`src/rtl/oursring_resp_pkg.sv`:
```
// Shared helpers for the ring response router: port-index width and one-hot encode.
package oursring_resp_pkg;

    function automatic int idx_width(input int n);
        return (n <= 1) ? 1 : $clog2(n);
    endfunction

    // Lowest set bit wins, so a malformed multi-hot grant still maps to one port.
    function automatic int unsigned onehot_to_idx(input logic [31:0] vec);
        int unsigned idx;
        idx = 0;
        for (int i = 31; i >= 0; i--) begin
            if (vec[i]) idx = unsigned'(i);
        end
        return idx;
    endfunction

endpackage

```
`src/rtl/oursring_resp_idx_fifo.sv`:
```
// Grant-order FIFO of master port indices; head is read combinationally for zero-latency routing.
module oursring_resp_idx_fifo #(
    parameter int DEPTH = 4,
    parameter int IDX_W = 2
) (
    input  logic             clk,
    input  logic             rst,
    input  logic             push,
    input  logic [IDX_W-1:0] push_idx,
    input  logic             pop,
    output logic [IDX_W-1:0] head_idx,
    output logic             empty,
    output logic             full,
    output logic             overflow
);
    localparam int PTR_W = $clog2(DEPTH);
    localparam int CNT_W = $clog2(DEPTH + 1);

    logic [IDX_W-1:0] mem_q [DEPTH];
    logic [PTR_W-1:0] wr_ptr_q, wr_ptr_d;
    logic [PTR_W-1:0] rd_ptr_q, rd_ptr_d;
    logic [CNT_W-1:0] count_q, count_d;
    logic             do_push, do_pop;

    assign full     = (count_q == CNT_W'(DEPTH));
    assign empty    = (count_q == '0);
    assign do_push  = push & ~full;
    assign do_pop   = pop & ~empty;
    assign overflow = push & full;
    assign head_idx = mem_q[rd_ptr_q];

    always_comb begin
        wr_ptr_d = wr_ptr_q;
        rd_ptr_d = rd_ptr_q;
        count_d  = count_q;
        if (do_push) wr_ptr_d = wr_ptr_q + PTR_W'(1);
        if (do_pop)  rd_ptr_d = rd_ptr_q + PTR_W'(1);
        case ({do_push, do_pop})
            2'b10:   count_d = count_q + CNT_W'(1);
            2'b01:   count_d = count_q - CNT_W'(1);
            default: count_d = count_q;
        endcase
    end

    always_ff @(posedge clk) begin
        if (rst) begin
            wr_ptr_q <= '0;
            rd_ptr_q <= '0;
            count_q  <= '0;
        end else begin
            wr_ptr_q <= wr_ptr_d;
            rd_ptr_q <= rd_ptr_d;
            count_q  <= count_d;
        end
    end

    always_ff @(posedge clk) begin
        if (do_push) mem_q[wr_ptr_q] <= push_idx;
    end

endmodule

```
`src/rtl/oursring_resp_router.sv`:
```
// Routes downstream B/R responses back to the granted master in grant order.
// Optional sticky error flags enabled by defining OURSRING_RESP_ROUTER_ERR_EN.
module oursring_resp_router
    import oursring_resp_pkg::*;
#(
    parameter int N_IN_PORT = 3,
    parameter int DEPTH     = 4,
    parameter int B_W       = 2,
    parameter int R_W       = 66
) (
    input  logic                 clk,
    input  logic                 rst,
    input  logic [N_IN_PORT-1:0] aw_hs,
    input  logic [N_IN_PORT-1:0] ar_hs,
    output logic                 aw_full,
    output logic                 ar_full,
    input  logic                 o_bvalid,
    output logic                 o_bready,
    input  logic [B_W-1:0]       o_b,
    output logic [N_IN_PORT-1:0] i_bvalid,
    input  logic [N_IN_PORT-1:0] i_bready,
    output logic [B_W-1:0]       i_b,
    input  logic                 o_rvalid,
    input  logic                 o_rlast,
    output logic                 o_rready,
    input  logic [R_W-1:0]       o_r,
    output logic [N_IN_PORT-1:0] i_rvalid,
    output logic                 i_rlast,
    input  logic [N_IN_PORT-1:0] i_rready,
    output logic [R_W-1:0]       i_r,
    output logic [1:0]           err
);
    localparam int IDX_W = idx_width(N_IN_PORT);

    logic [IDX_W-1:0]     aw_idx, ar_idx, w_head, r_head;
    logic                 w_empty, r_empty, w_ovf, r_ovf;
    logic                 w_pop, r_pop;
    logic [N_IN_PORT-1:0] w_sel, r_sel;

    assign aw_idx = IDX_W'(onehot_to_idx(32'(aw_hs)));
    assign ar_idx = IDX_W'(onehot_to_idx(32'(ar_hs)));

    oursring_resp_idx_fifo #(.DEPTH(DEPTH), .IDX_W(IDX_W)) u_wr_fifo (
        .clk      (clk),
        .rst      (rst),
        .push     (|aw_hs),
        .push_idx (aw_idx),
        .pop      (w_pop),
        .head_idx (w_head),
        .empty    (w_empty),
        .full     (aw_full),
        .overflow (w_ovf)
    );

    oursring_resp_idx_fifo #(.DEPTH(DEPTH), .IDX_W(IDX_W)) u_rd_fifo (
        .clk      (clk),
        .rst      (rst),
        .push     (|ar_hs),
        .push_idx (ar_idx),
        .pop      (r_pop),
        .head_idx (r_head),
        .empty    (r_empty),
        .full     (ar_full),
        .overflow (r_ovf)
    );

    // One-hot owner select; all zero while the FIFO is empty so orphans stall.
    for (genvar gi = 0; gi < N_IN_PORT; gi++) begin : g_sel
        assign w_sel[gi] = ~w_empty & (w_head == IDX_W'(gi));
        assign r_sel[gi] = ~r_empty & (r_head == IDX_W'(gi));
    end

    assign i_bvalid = w_sel & {N_IN_PORT{o_bvalid}};
    assign o_bready = |(w_sel & i_bready);
    assign i_rvalid = r_sel & {N_IN_PORT{o_rvalid}};
    assign o_rready = |(r_sel & i_rready);

    assign w_pop = o_bvalid & o_bready;
    assign r_pop = o_rvalid & o_rready & o_rlast;

    assign i_b     = o_b;
    assign i_r     = o_r;
    assign i_rlast = o_rlast;

`ifdef OURSRING_RESP_ROUTER_ERR_EN
    logic [1:0] err_q, err_d;
    logic       orphan;

    assign orphan = (o_bvalid & w_empty) | (o_rvalid & r_empty);

    always_comb begin
        err_d = err_q | {orphan, w_ovf | r_ovf};
    end

    always_ff @(posedge clk) begin
        if (rst) err_q <= '0;
        else     err_q <= err_d;
    end

    assign err = err_q;
`else
    logic unused_ovf;
    assign unused_ovf = w_ovf ^ r_ovf;
    assign err = 2'b00;
`endif

`ifndef SYNTHESIS
    a_aw_onehot: assert property (@(posedge clk) disable iff (rst) $onehot0(aw_hs));
    a_ar_onehot: assert property (@(posedge clk) disable iff (rst) $onehot0(ar_hs));
`endif

endmodule
```
`config.mk`:
```
export PLATFORM = ihp-sg13g2
export DESIGN_NAME = oursring_resp_router
export DESIGN_NICKNAME = d
export VERILOG_FILES = /design/src/rtl/oursring_resp_pkg.sv /design/src/rtl/oursring_resp_idx_fifo.sv /design/src/rtl/oursring_resp_router.sv
export SDC_FILE = /design/constraint.sdc
export NUM_CORES = 1
export LEC_CHECK = 0
export BUFFER_PORTS_ARGS = -buffer_cell sg13g2_buf_4
export CORE_ASPECT_RATIO = 0.5
export CORE_MARGIN = 22
export CORE_UTILIZATION = 47
export CTS_CLUSTER_SIZE = 4
export DETAILED_ROUTE_END_ITERATION = 16
export PLACE_DENSITY = 0.88
export SYNTH_ARGS = -nofsm -noshare
export SYNTH_HDL_FRONTEND = slang
export SYNTH_SLANG_ARGS = --single-unit
export TNS_END_PERCENT = 20
```
`constraint.sdc`:
```
create_clock -name clk -period 3.8 [get_ports clk]
set_clock_uncertainty 0.1 [all_clocks]
set_input_delay 0 -clock clk [delete_from_list [all_inputs] [get_ports clk]]
set_output_delay 0 -clock clk [all_outputs]
set_load 0.1 [all_outputs]
```
==> run summary, run 1 <==
Outcome: finished, final reports clean
Slowest Stage Delay on Critical Path: 0.31 ns
Switching power summed over all nets: 0.000494 W
TritonCTS clock tree: built
Max Slew Vio Count: 0
Maximum operating frequency: 638 MHz
Setup repair after global routing missed its margin: no
Area added between synthesis and finish: 39.7%
Initial standard-cell utilization of the core: 0.491
Most repeated library cell on the critical path: sg13g2_mux2_1
Post-synthesis instance area: 3750 um2
Data required, critical path: 3.81 ns
Wire length of the first global-routing pass: 14.8 mm
Sequential share of the synthesized area: 0.444
Crit path kind: flip-flop to flip-flop
Mean Syn Cell Area: 15.6 um2
Boundary Pins: 166
Layout net count: 400
Fraction of final layout cells sized beyond drive strength 1: 0.119
Placed wire-length estimate after detailed placement: 4.89 mm
Longest Clk Path Bufs: 2
Placer Congestion: 0.504
Internal cell power: 0.000936 W
CTS Buf Count: 9
Pwr/cell area: 273 nW/um2
Global route total overflow: 0
Critical path, cell by cell: mux4_1 -> mux2_1 -> a22oi_1 -> mux2_1 -> mux2_1
Power share of the sequential group: 0.475
CTS Sinks: 34
Worst-case setup slack after placement: 2.25 ns
Number of diodes added for antenna fixing: 0
Signal arrival time at the worst endpoint: 1.58 ns
Final WL: 10.5 mm
Routed wirelength normalized by instance count: 32.8 um
Antenna violations before repair: 0
Clock latency of the later-clocked register in the worst-skew pair: 0.23 ns
Cell at the root of the clock tree: sg13g2_buf_4
Final setup fails: 0
Die boundary width: 170 um
Number of synthesis warnings: 1
Pins over their fanout limit: 0
Slew at the pin closest to its max-slew limit: 0.456 ns
# Max-Cap Violations: 0
Power share of the clock group: 0.125
Worst setup EP type: flip-flop
Final Hold Viols: 0
Clk slew on worst S/H paths: 0.04 ns
Number of non-filler instances in the completed layout: 319
Gates resized, CTS repair: 0
Number of placement rows: 16
Largest net degree at the start of global routing: 9
Layout filler cell count: 319
Overall via count from detail_route: 1,631
First-pass detailed-route iteration total: 4
Aggregate negative setup slack: 0 ns
Die area: 18,300 um2
CTS HTree Levels: 3
Crit share post-route: 0.412
CP Launch Type: flip-flop
Shortest clock period the worst path allows after layout: 1.57 ns
Initial drt markers: 92
Floorplan die height: 107 um
Worst vdd ir: 3.64 mV
Slew margin rel.: 0.818
Synth unique cells: 25
Placeable core region: 7640 um2
Antenna Nets Post-Route: 0
Instance count after placement with tap cells included: 228
Well tap count: 0
FF+latch count, synth: 34
Post-layout worst setup margin: 2.23 ns
Switching part of the total: 0.345
Port-buffer cells: 27
Mapped Cells: 240
Combinational power share: 0.400
Cell at the slowest stage of the critical path: sg13g2_mux4_1
Worst hold path class: input port to output port
Total leakage power: 203 nW
Global router's overall resource usage: 0.0786
Ratio of routed vias to standard cells: 5.11
Critical path fanouts, max: 6
Number of global-route vias before repair: 1,750
Remaining routing DRC violations: 0
-- cells in the mapped netlist --
cell type	instances	area [um2]
sg13g2_nand2b_1	3	27.2
sg13g2_nor2b_1	11	99.8
sg13g2_or2_1	3	27.2
sg13g2_tiehi	1	7.26
sg13g2_nand2_1	8	58.1
sg13g2_a21oi_2	1	14.5
sg13g2_dfrbpq_1	34	1670
sg13g2_or3_1	2	25.4
sg13g2_mux4_1	4	152
sg13g2_inv_1	12	65.3
sg13g2_dlygate4sd1_1	1	14.5
sg13g2_buf_4	2	29.0
sg13g2_xnor2_1	8	116
sg13g2_nor2_1	16	116
sg13g2_o21ai_1	4	36.3
sg13g2_nor4_1	3	32.7
sg13g2_tielo	1	7.26
sg13g2_buf_1	72	523
sg13g2_mux2_1	26	472
sg13g2_or2_2	1	10.9
sg13g2_and2_1	3	27.2
sg13g2_a22oi_1	4	43.4
sg13g2_a21oi_1	5	45.4
sg13g2_nor3_1	11	99.8
sg13g2_nand3_1	4	36.3
-- critical path, delay by kind of cell, from the launching register on --
| kind | cells | cell delay, ns |
|---|---|---|
| flops | 1 | 0.23 |
| compound gates | 1 | 0.29 |
| mux | 4 | 0.84 |
-- worst paths after layout --
| check | start | endpoint | slack, ns | cells after the start |
|---|---|---|---|---|
| setup reg to reg | flip-flop | u_wr_fifo.count_q[2] | 2.23 | 5 |
| setup / recovery | flip-flop | u_wr_fifo.count_q[2] | 2.23 | 5 |
| hold reg to reg | u_rd_fifo.mem_q[2][0] | u_rd_fifo.mem_q[2][0] | 0.22 | 1 |
| hold / removal | o_rlast | i_rlast | 0.09 | 2 |
-- cell usage in the layout (no fill, tap or decap) --
cell / n
sg13g2_or2_2: 1
sg13g2_tiehi: 34
sg13g2_xnor2_1: 8
sg13g2_a22oi_1: 4
sg13g2_tielo: 2
sg13g2_or3_1: 2
sg13g2_nor3_1: 11
sg13g2_dlygate4sd3_1: 76
sg13g2_inv_1: 18
sg13g2_buf_4: 36
sg13g2_nand3_1: 4
sg13g2_nor2b_1: 11
sg13g2_nor4_1: 3
sg13g2_and2_1: 3
sg13g2_nand2_1: 8
sg13g2_a21oi_2: 1
sg13g2_mux4_1: 4
sg13g2_nand2b_1: 3
sg13g2_or2_1: 3
sg13g2_o21ai_1: 4
sg13g2_mux2_1: 26
sg13g2_dfrbpq_1: 34
sg13g2_buf_1: 2
sg13g2_a21oi_1: 5
sg13g2_nor2_1: 16
-- cells by family (layout without fill, tap and decap cells) --
| group | Yosys count | after routing | synth area share |
|---|---|---|---|
| buffers and inverters | 87 | 132 | 0.168 |
| AND/OR/NAND/NOR | 65 | 65 | 0.149 |
| flip-flops | 34 | 34 | 0.444 |
| multiplexers | 30 | 30 | 0.166 |
| AO/OA/AOI/OAI | 14 | 14 | 0.0372 |
| XOR/XNOR | 8 | 8 | 0.0309 |
| other | 2 | 36 | 0.00387 |
-- stage by stage --
stage	utilization	cell area, um2	hold WS (ns)	total power, W
2_1_floorplan	-	4000	0.0569	0.00113
3_3_place_gp	0.503	3840	-0.0996	0.00106
3_5_place_dp	0.503	3840	-0.0996	0.00107
4_1_cts	0.687	5240	0.0860	0.00143
5_1_grt	0.687	5240	0.0992	0.00149
6_report	0.687	5240	0.0932	0.00143
-- metal layers --
metal | GRT usage | wire length, um | up-vias
Metal5 | 0 | 0 | -
Metal4 | 0 | 118 | 0
Metal3 | 0.143 | 5870 | 25
Metal2 | 0.176 | 4480 | 735
Metal1 | - | - | 871
-- final cells by class --
cell class                      instances  area (um2)  share of cell area
Tie cell                               36         261              0.0498
Sequential cell                        34        1670               0.318
Inverter                               12        65.3              0.0125
Timing Repair Buffer                  105        1650               0.314
Clock buffer                            9         131              0.0249
Clock inverter                          6        32.7             0.00623
Multi-Input combinational cell        117        1440               0.275
-- timing repair --
item,CTS,global route
endpoints found under the hold margin,92,0
hold buffers,76,0
setup buffers,0,0
setup endpoints to repair,0,0
-- power groups by stage --
stage	clock (W)	combinational [W]	sequential [W]
floorplan	0	0.000459	0.000668
global placement	0	0.000377	0.000680
detailed placement	0	0.000389	0.000686
CTS	0.000184	0.000569	0.000680
global route	0.000201	0.000603	0.000689
finish	0.000179	0.000572	0.000679
Note: power is estimated with default switching activity, not from simulation.
==> run 2, diff against run 1 <==
--- a/config.mk
+++ b/config.mk
@@ -8,10 +8,10 @@
 export BUFFER_PORTS_ARGS = -buffer_cell sg13g2_buf_4
 export CORE_ASPECT_RATIO = 0.5
 export CORE_MARGIN = 22
-export CORE_UTILIZATION = 47
+export CORE_UTILIZATION = 43
 export CTS_CLUSTER_SIZE = 4
 export DETAILED_ROUTE_END_ITERATION = 16
-export PLACE_DENSITY = 0.88
+export PLACE_DENSITY = 0.81
 export SYNTH_ARGS = -nofsm -noshare
 export SYNTH_HDL_FRONTEND = slang
 export SYNTH_SLANG_ARGS = --single-unit
==> constraint.sdc (replaced) <==
create_clock -name clk -period 1.5 [get_ports clk]
set_clock_uncertainty 0.1 [all_clocks]
set_input_delay 0 -clock clk [delete_from_list [all_inputs] [get_ports clk]]
set_output_delay 0 -clock clk [all_outputs]
set_load 0.1 [all_outputs]
==> run 2 against run 1 <==
Against the previous run:
- first-iteration DRC count is 35% higher
- sequential power increased to 2.5 times the previous value
- highest routed layer unchanged
- final cell count up 2.5%
- critical path depth is 1 higher
- worst setup slack worse by 2.2 ns
- non-clock buffer count increased by 8
- maximum frequency up 8.4%
- flip-flop and latch count unchanged
==> run summary, run 2 (synthesis gave the netlist of run 1 again) <==
Number of diodes added for antenna fixing: 0 (unchanged)
Shortest clock period the worst path allows after layout: 1.45 ns (-0.122 ns)
Longest Clk Path Bufs: 2 (unchanged)
Antenna violations before repair: 0 (unchanged)
Crit path kind: flip-flop to flip-flop
Global router's overall resource usage: 0.0784 (-0.000166)
Switching part of the total: 0.348 (+0.00287)
Slowest Stage Delay on Critical Path: 0.31 ns (about the same)
Power Total: 0.00367 W (+160%)
Die area: 19,400 um2 (+6.1%)
Internal cell power: 0.00239 W (+160%)
Cell at the slowest stage of the critical path: sg13g2_nor3_1
Placed wire-length estimate after detailed placement: 5.19 mm (+6.1%)
Worst setup EP type: flip-flop
CTS Sinks: 34 (unchanged)
Outcome: finished, final reports clean
Layout filler cell count: 380 (+19%)
Global-route layer with the greatest usage: Metal2
Final Hold Viols: 0 (unchanged)
CP Launch Type: flip-flop
Worst vdd ir: 22.4 mV (+520%)
Global route total overflow: 0 (unchanged)
Total buffers and inverters traversed by the critical path: 1 (+1)
Largest net degree at the start of global routing: 9 (unchanged)
Port-buffer cells: 27 (unchanged)
Floorplan die height: 110 um (+2.7%)
Cell at the root of the clock tree: sg13g2_buf_4
Commonest non-fill, non-tap cells in the layout: 75 x sg13g2_dlygate4sd3_1, 36 x sg13g2_buf_4, 34 x sg13g2_tiehi
Signal arrival time at the worst endpoint: 1.46 ns (-0.12 ns)
Number of placement rows: 17 (+1)
Pins over their fanout limit: 0 (unchanged)
GR Metal3 Demand/Resource: 0.135 (-0.00721)
Power share of the clock group: 0.123 (-0.002)
Placer Congestion: 0.503 (-0.16%)
Remaining routing DRC violations: 0 (unchanged)
Hold Path Origin: o_rlast
Most common cell after layout, fill and taps aside: sg13g2_dlygate4sd3_1
Initial drt markers: 124 (+35%)
Area added between synthesis and finish: 41.7%
Routed wirelength normalized by instance count: 34.5 um (+5.2%)
Slew at the pin closest to its max-slew limit: 0.458 ns (+0.00211 ns)
Final worst hold slack: 0.0914 ns (-0.00174 ns)
Number of global-route vias before repair: 1,813 (+3.6%)
First-pass detailed-route iteration total: 4 (unchanged)
Well tap count: 0 (unchanged)
Crit share post-route: 0.964 (+0.551)
# Max-Cap Violations: 0 (unchanged)
Overall via count from detail_route: 1,724 (+5.7%)
Critical path, cell by cell: nor3_1 -> nor3_1 -> a22oi_1 -> buf_1 -> mux2_1 -> mux2_1
Aggregate negative setup slack: 0 ns (unchanged)
Clk slew on worst S/H paths: 0.04 ns (about the same)
Origin of the worst setup path: u_wr_fifo.count_q[2]
Worst R2R Start: u_wr_fifo.count_q[2]
Final setup fails: 0 (unchanged)
Switching power summed over all nets: 0.00128 W (+160%)
Ratio of routed vias to standard cells: 5.27 (+3.1%)
Combinational power share: 0.407 (+0.007)
Maximum operating frequency: 692 MHz (+8.4%)
Critical path fanouts, max: 6 (unchanged)
Boundary Pins: 166 (unchanged)
Antenna Nets Post-Route: 0 (unchanged)
Die boundary width: 176 um (+3.4%)
Slew margin rel.: 0.817 (-0.000840)
Power share of the sequential group: 0.470 (-0.005)
Wire length of the first global-routing pass: 16.2 mm (+9.3%)
Layout net count: 408 (+2.0%)
Setup repair after global routing missed its margin: no
Final WL: 11.3 mm (+7.8%)
Metal2 Resource Use GR: 0.177 (+0.00126)
Metal4 demand-to-capacity share in global routing: 0.00659 (+0.00659)
Fraction of final layout cells sized beyond drive strength 1: 0.128 (+0.00932)
Placeable core region: 8480 um2 (+11%)
Data required, critical path: 1.51 ns (-2.30 ns)
Crit-path leading delay family: simple AND/OR/NAND/NOR gates
Initial standard-cell utilization of the core: 0.442 (-0.0491)
Clock latency of the later-clocked register in the worst-skew pair: 0.23 ns (about the same)
Max Slew Vio Count: 0 (unchanged)
TritonCTS clock tree: built
Total leakage power: 252 nW (+24%)
CTS Buf Count: 9 (unchanged)
Worst hold path class: input port to output port
Pwr/cell area: 690 nW/um2 (+150%)
CTS HTree Levels: 3 (unchanged)
[run 2: metrics by stage]
| step | instance area (um2) | setup WS, ns | std cells | utilization |
|---|---|---|---|---|
| after detailed placement | 3890 | 0.0598 | 233 | 0.458 |
| after CTS | 5280 | 0.0190 | 324 | 0.623 |
| final | 5320 | 0.0546 | 327 | 0.627 |
| after global placement | 3890 | 0.116 | 233 | 0.458 |
| after global routing | 5320 | 0.00296 | 327 | 0.627 |
| after floorplan | 4010 | -0.0525 | 274 | - |
[run 2: path summary, 6_finish.rpt]
path / to / slack (ns) / cells after the start
min: i_rlast / 0.09 / 2
max reg2reg: u_wr_fifo.count_q[2] / 0.05 / 6
min reg2reg: u_rd_fifo.rd_ptr_q[1] / 0.22 / 2
max: u_wr_fifo.count_q[2] / 0.05 / 6
[run 2: cell type report]
type / instances / area, um2 / area share
Sequential cell: 34 / 1670 / 0.314
Inverter: 12 / 65.3 / 0.0123
Timing Repair Buffer: 113 / 1700 / 0.319
Tie cell: 36 / 261 / 0.0491
Clock buffer: 9 / 131 / 0.0246
Multi-Input combinational cell: 117 / 1460 / 0.275
Clock inverter: 6 / 32.7 / 0.00614
[run 2: repair_timing]
action | CTS | global route
pin swaps | 1 | 1
hold buffers | 75 | 0
endpoints found under the setup margin | 2 | 9
hold endpoints to repair | 92 | 0
gates resized for setup | 0 | 2
setup buffers | 1 | 3
[run 2: power groups by stage]
stage / registers, W / clock network (W) / logic, W
2_1_floorplan: 0.00169 / 0 / 0.00117
3_3_place_gp: 0.00173 / 0 / 0.000972
3_5_place_dp: 0.00174 / 0 / 0.00101
4_1_cts: 0.00172 / 0.000471 / 0.00147
5_1_grt: 0.00174 / 0.000513 / 0.00156
6_report: 0.00172 / 0.000453 / 0.00149
[run 2: routing by layer]
metal   vias to the layer above  wire (um)  part of all wire
Metal5                        -          0                 0
Metal4                        0        404             0.036
Metal3                       57       5960              0.53
Metal2                      782       4910              0.44
Metal1                      885          -                 -
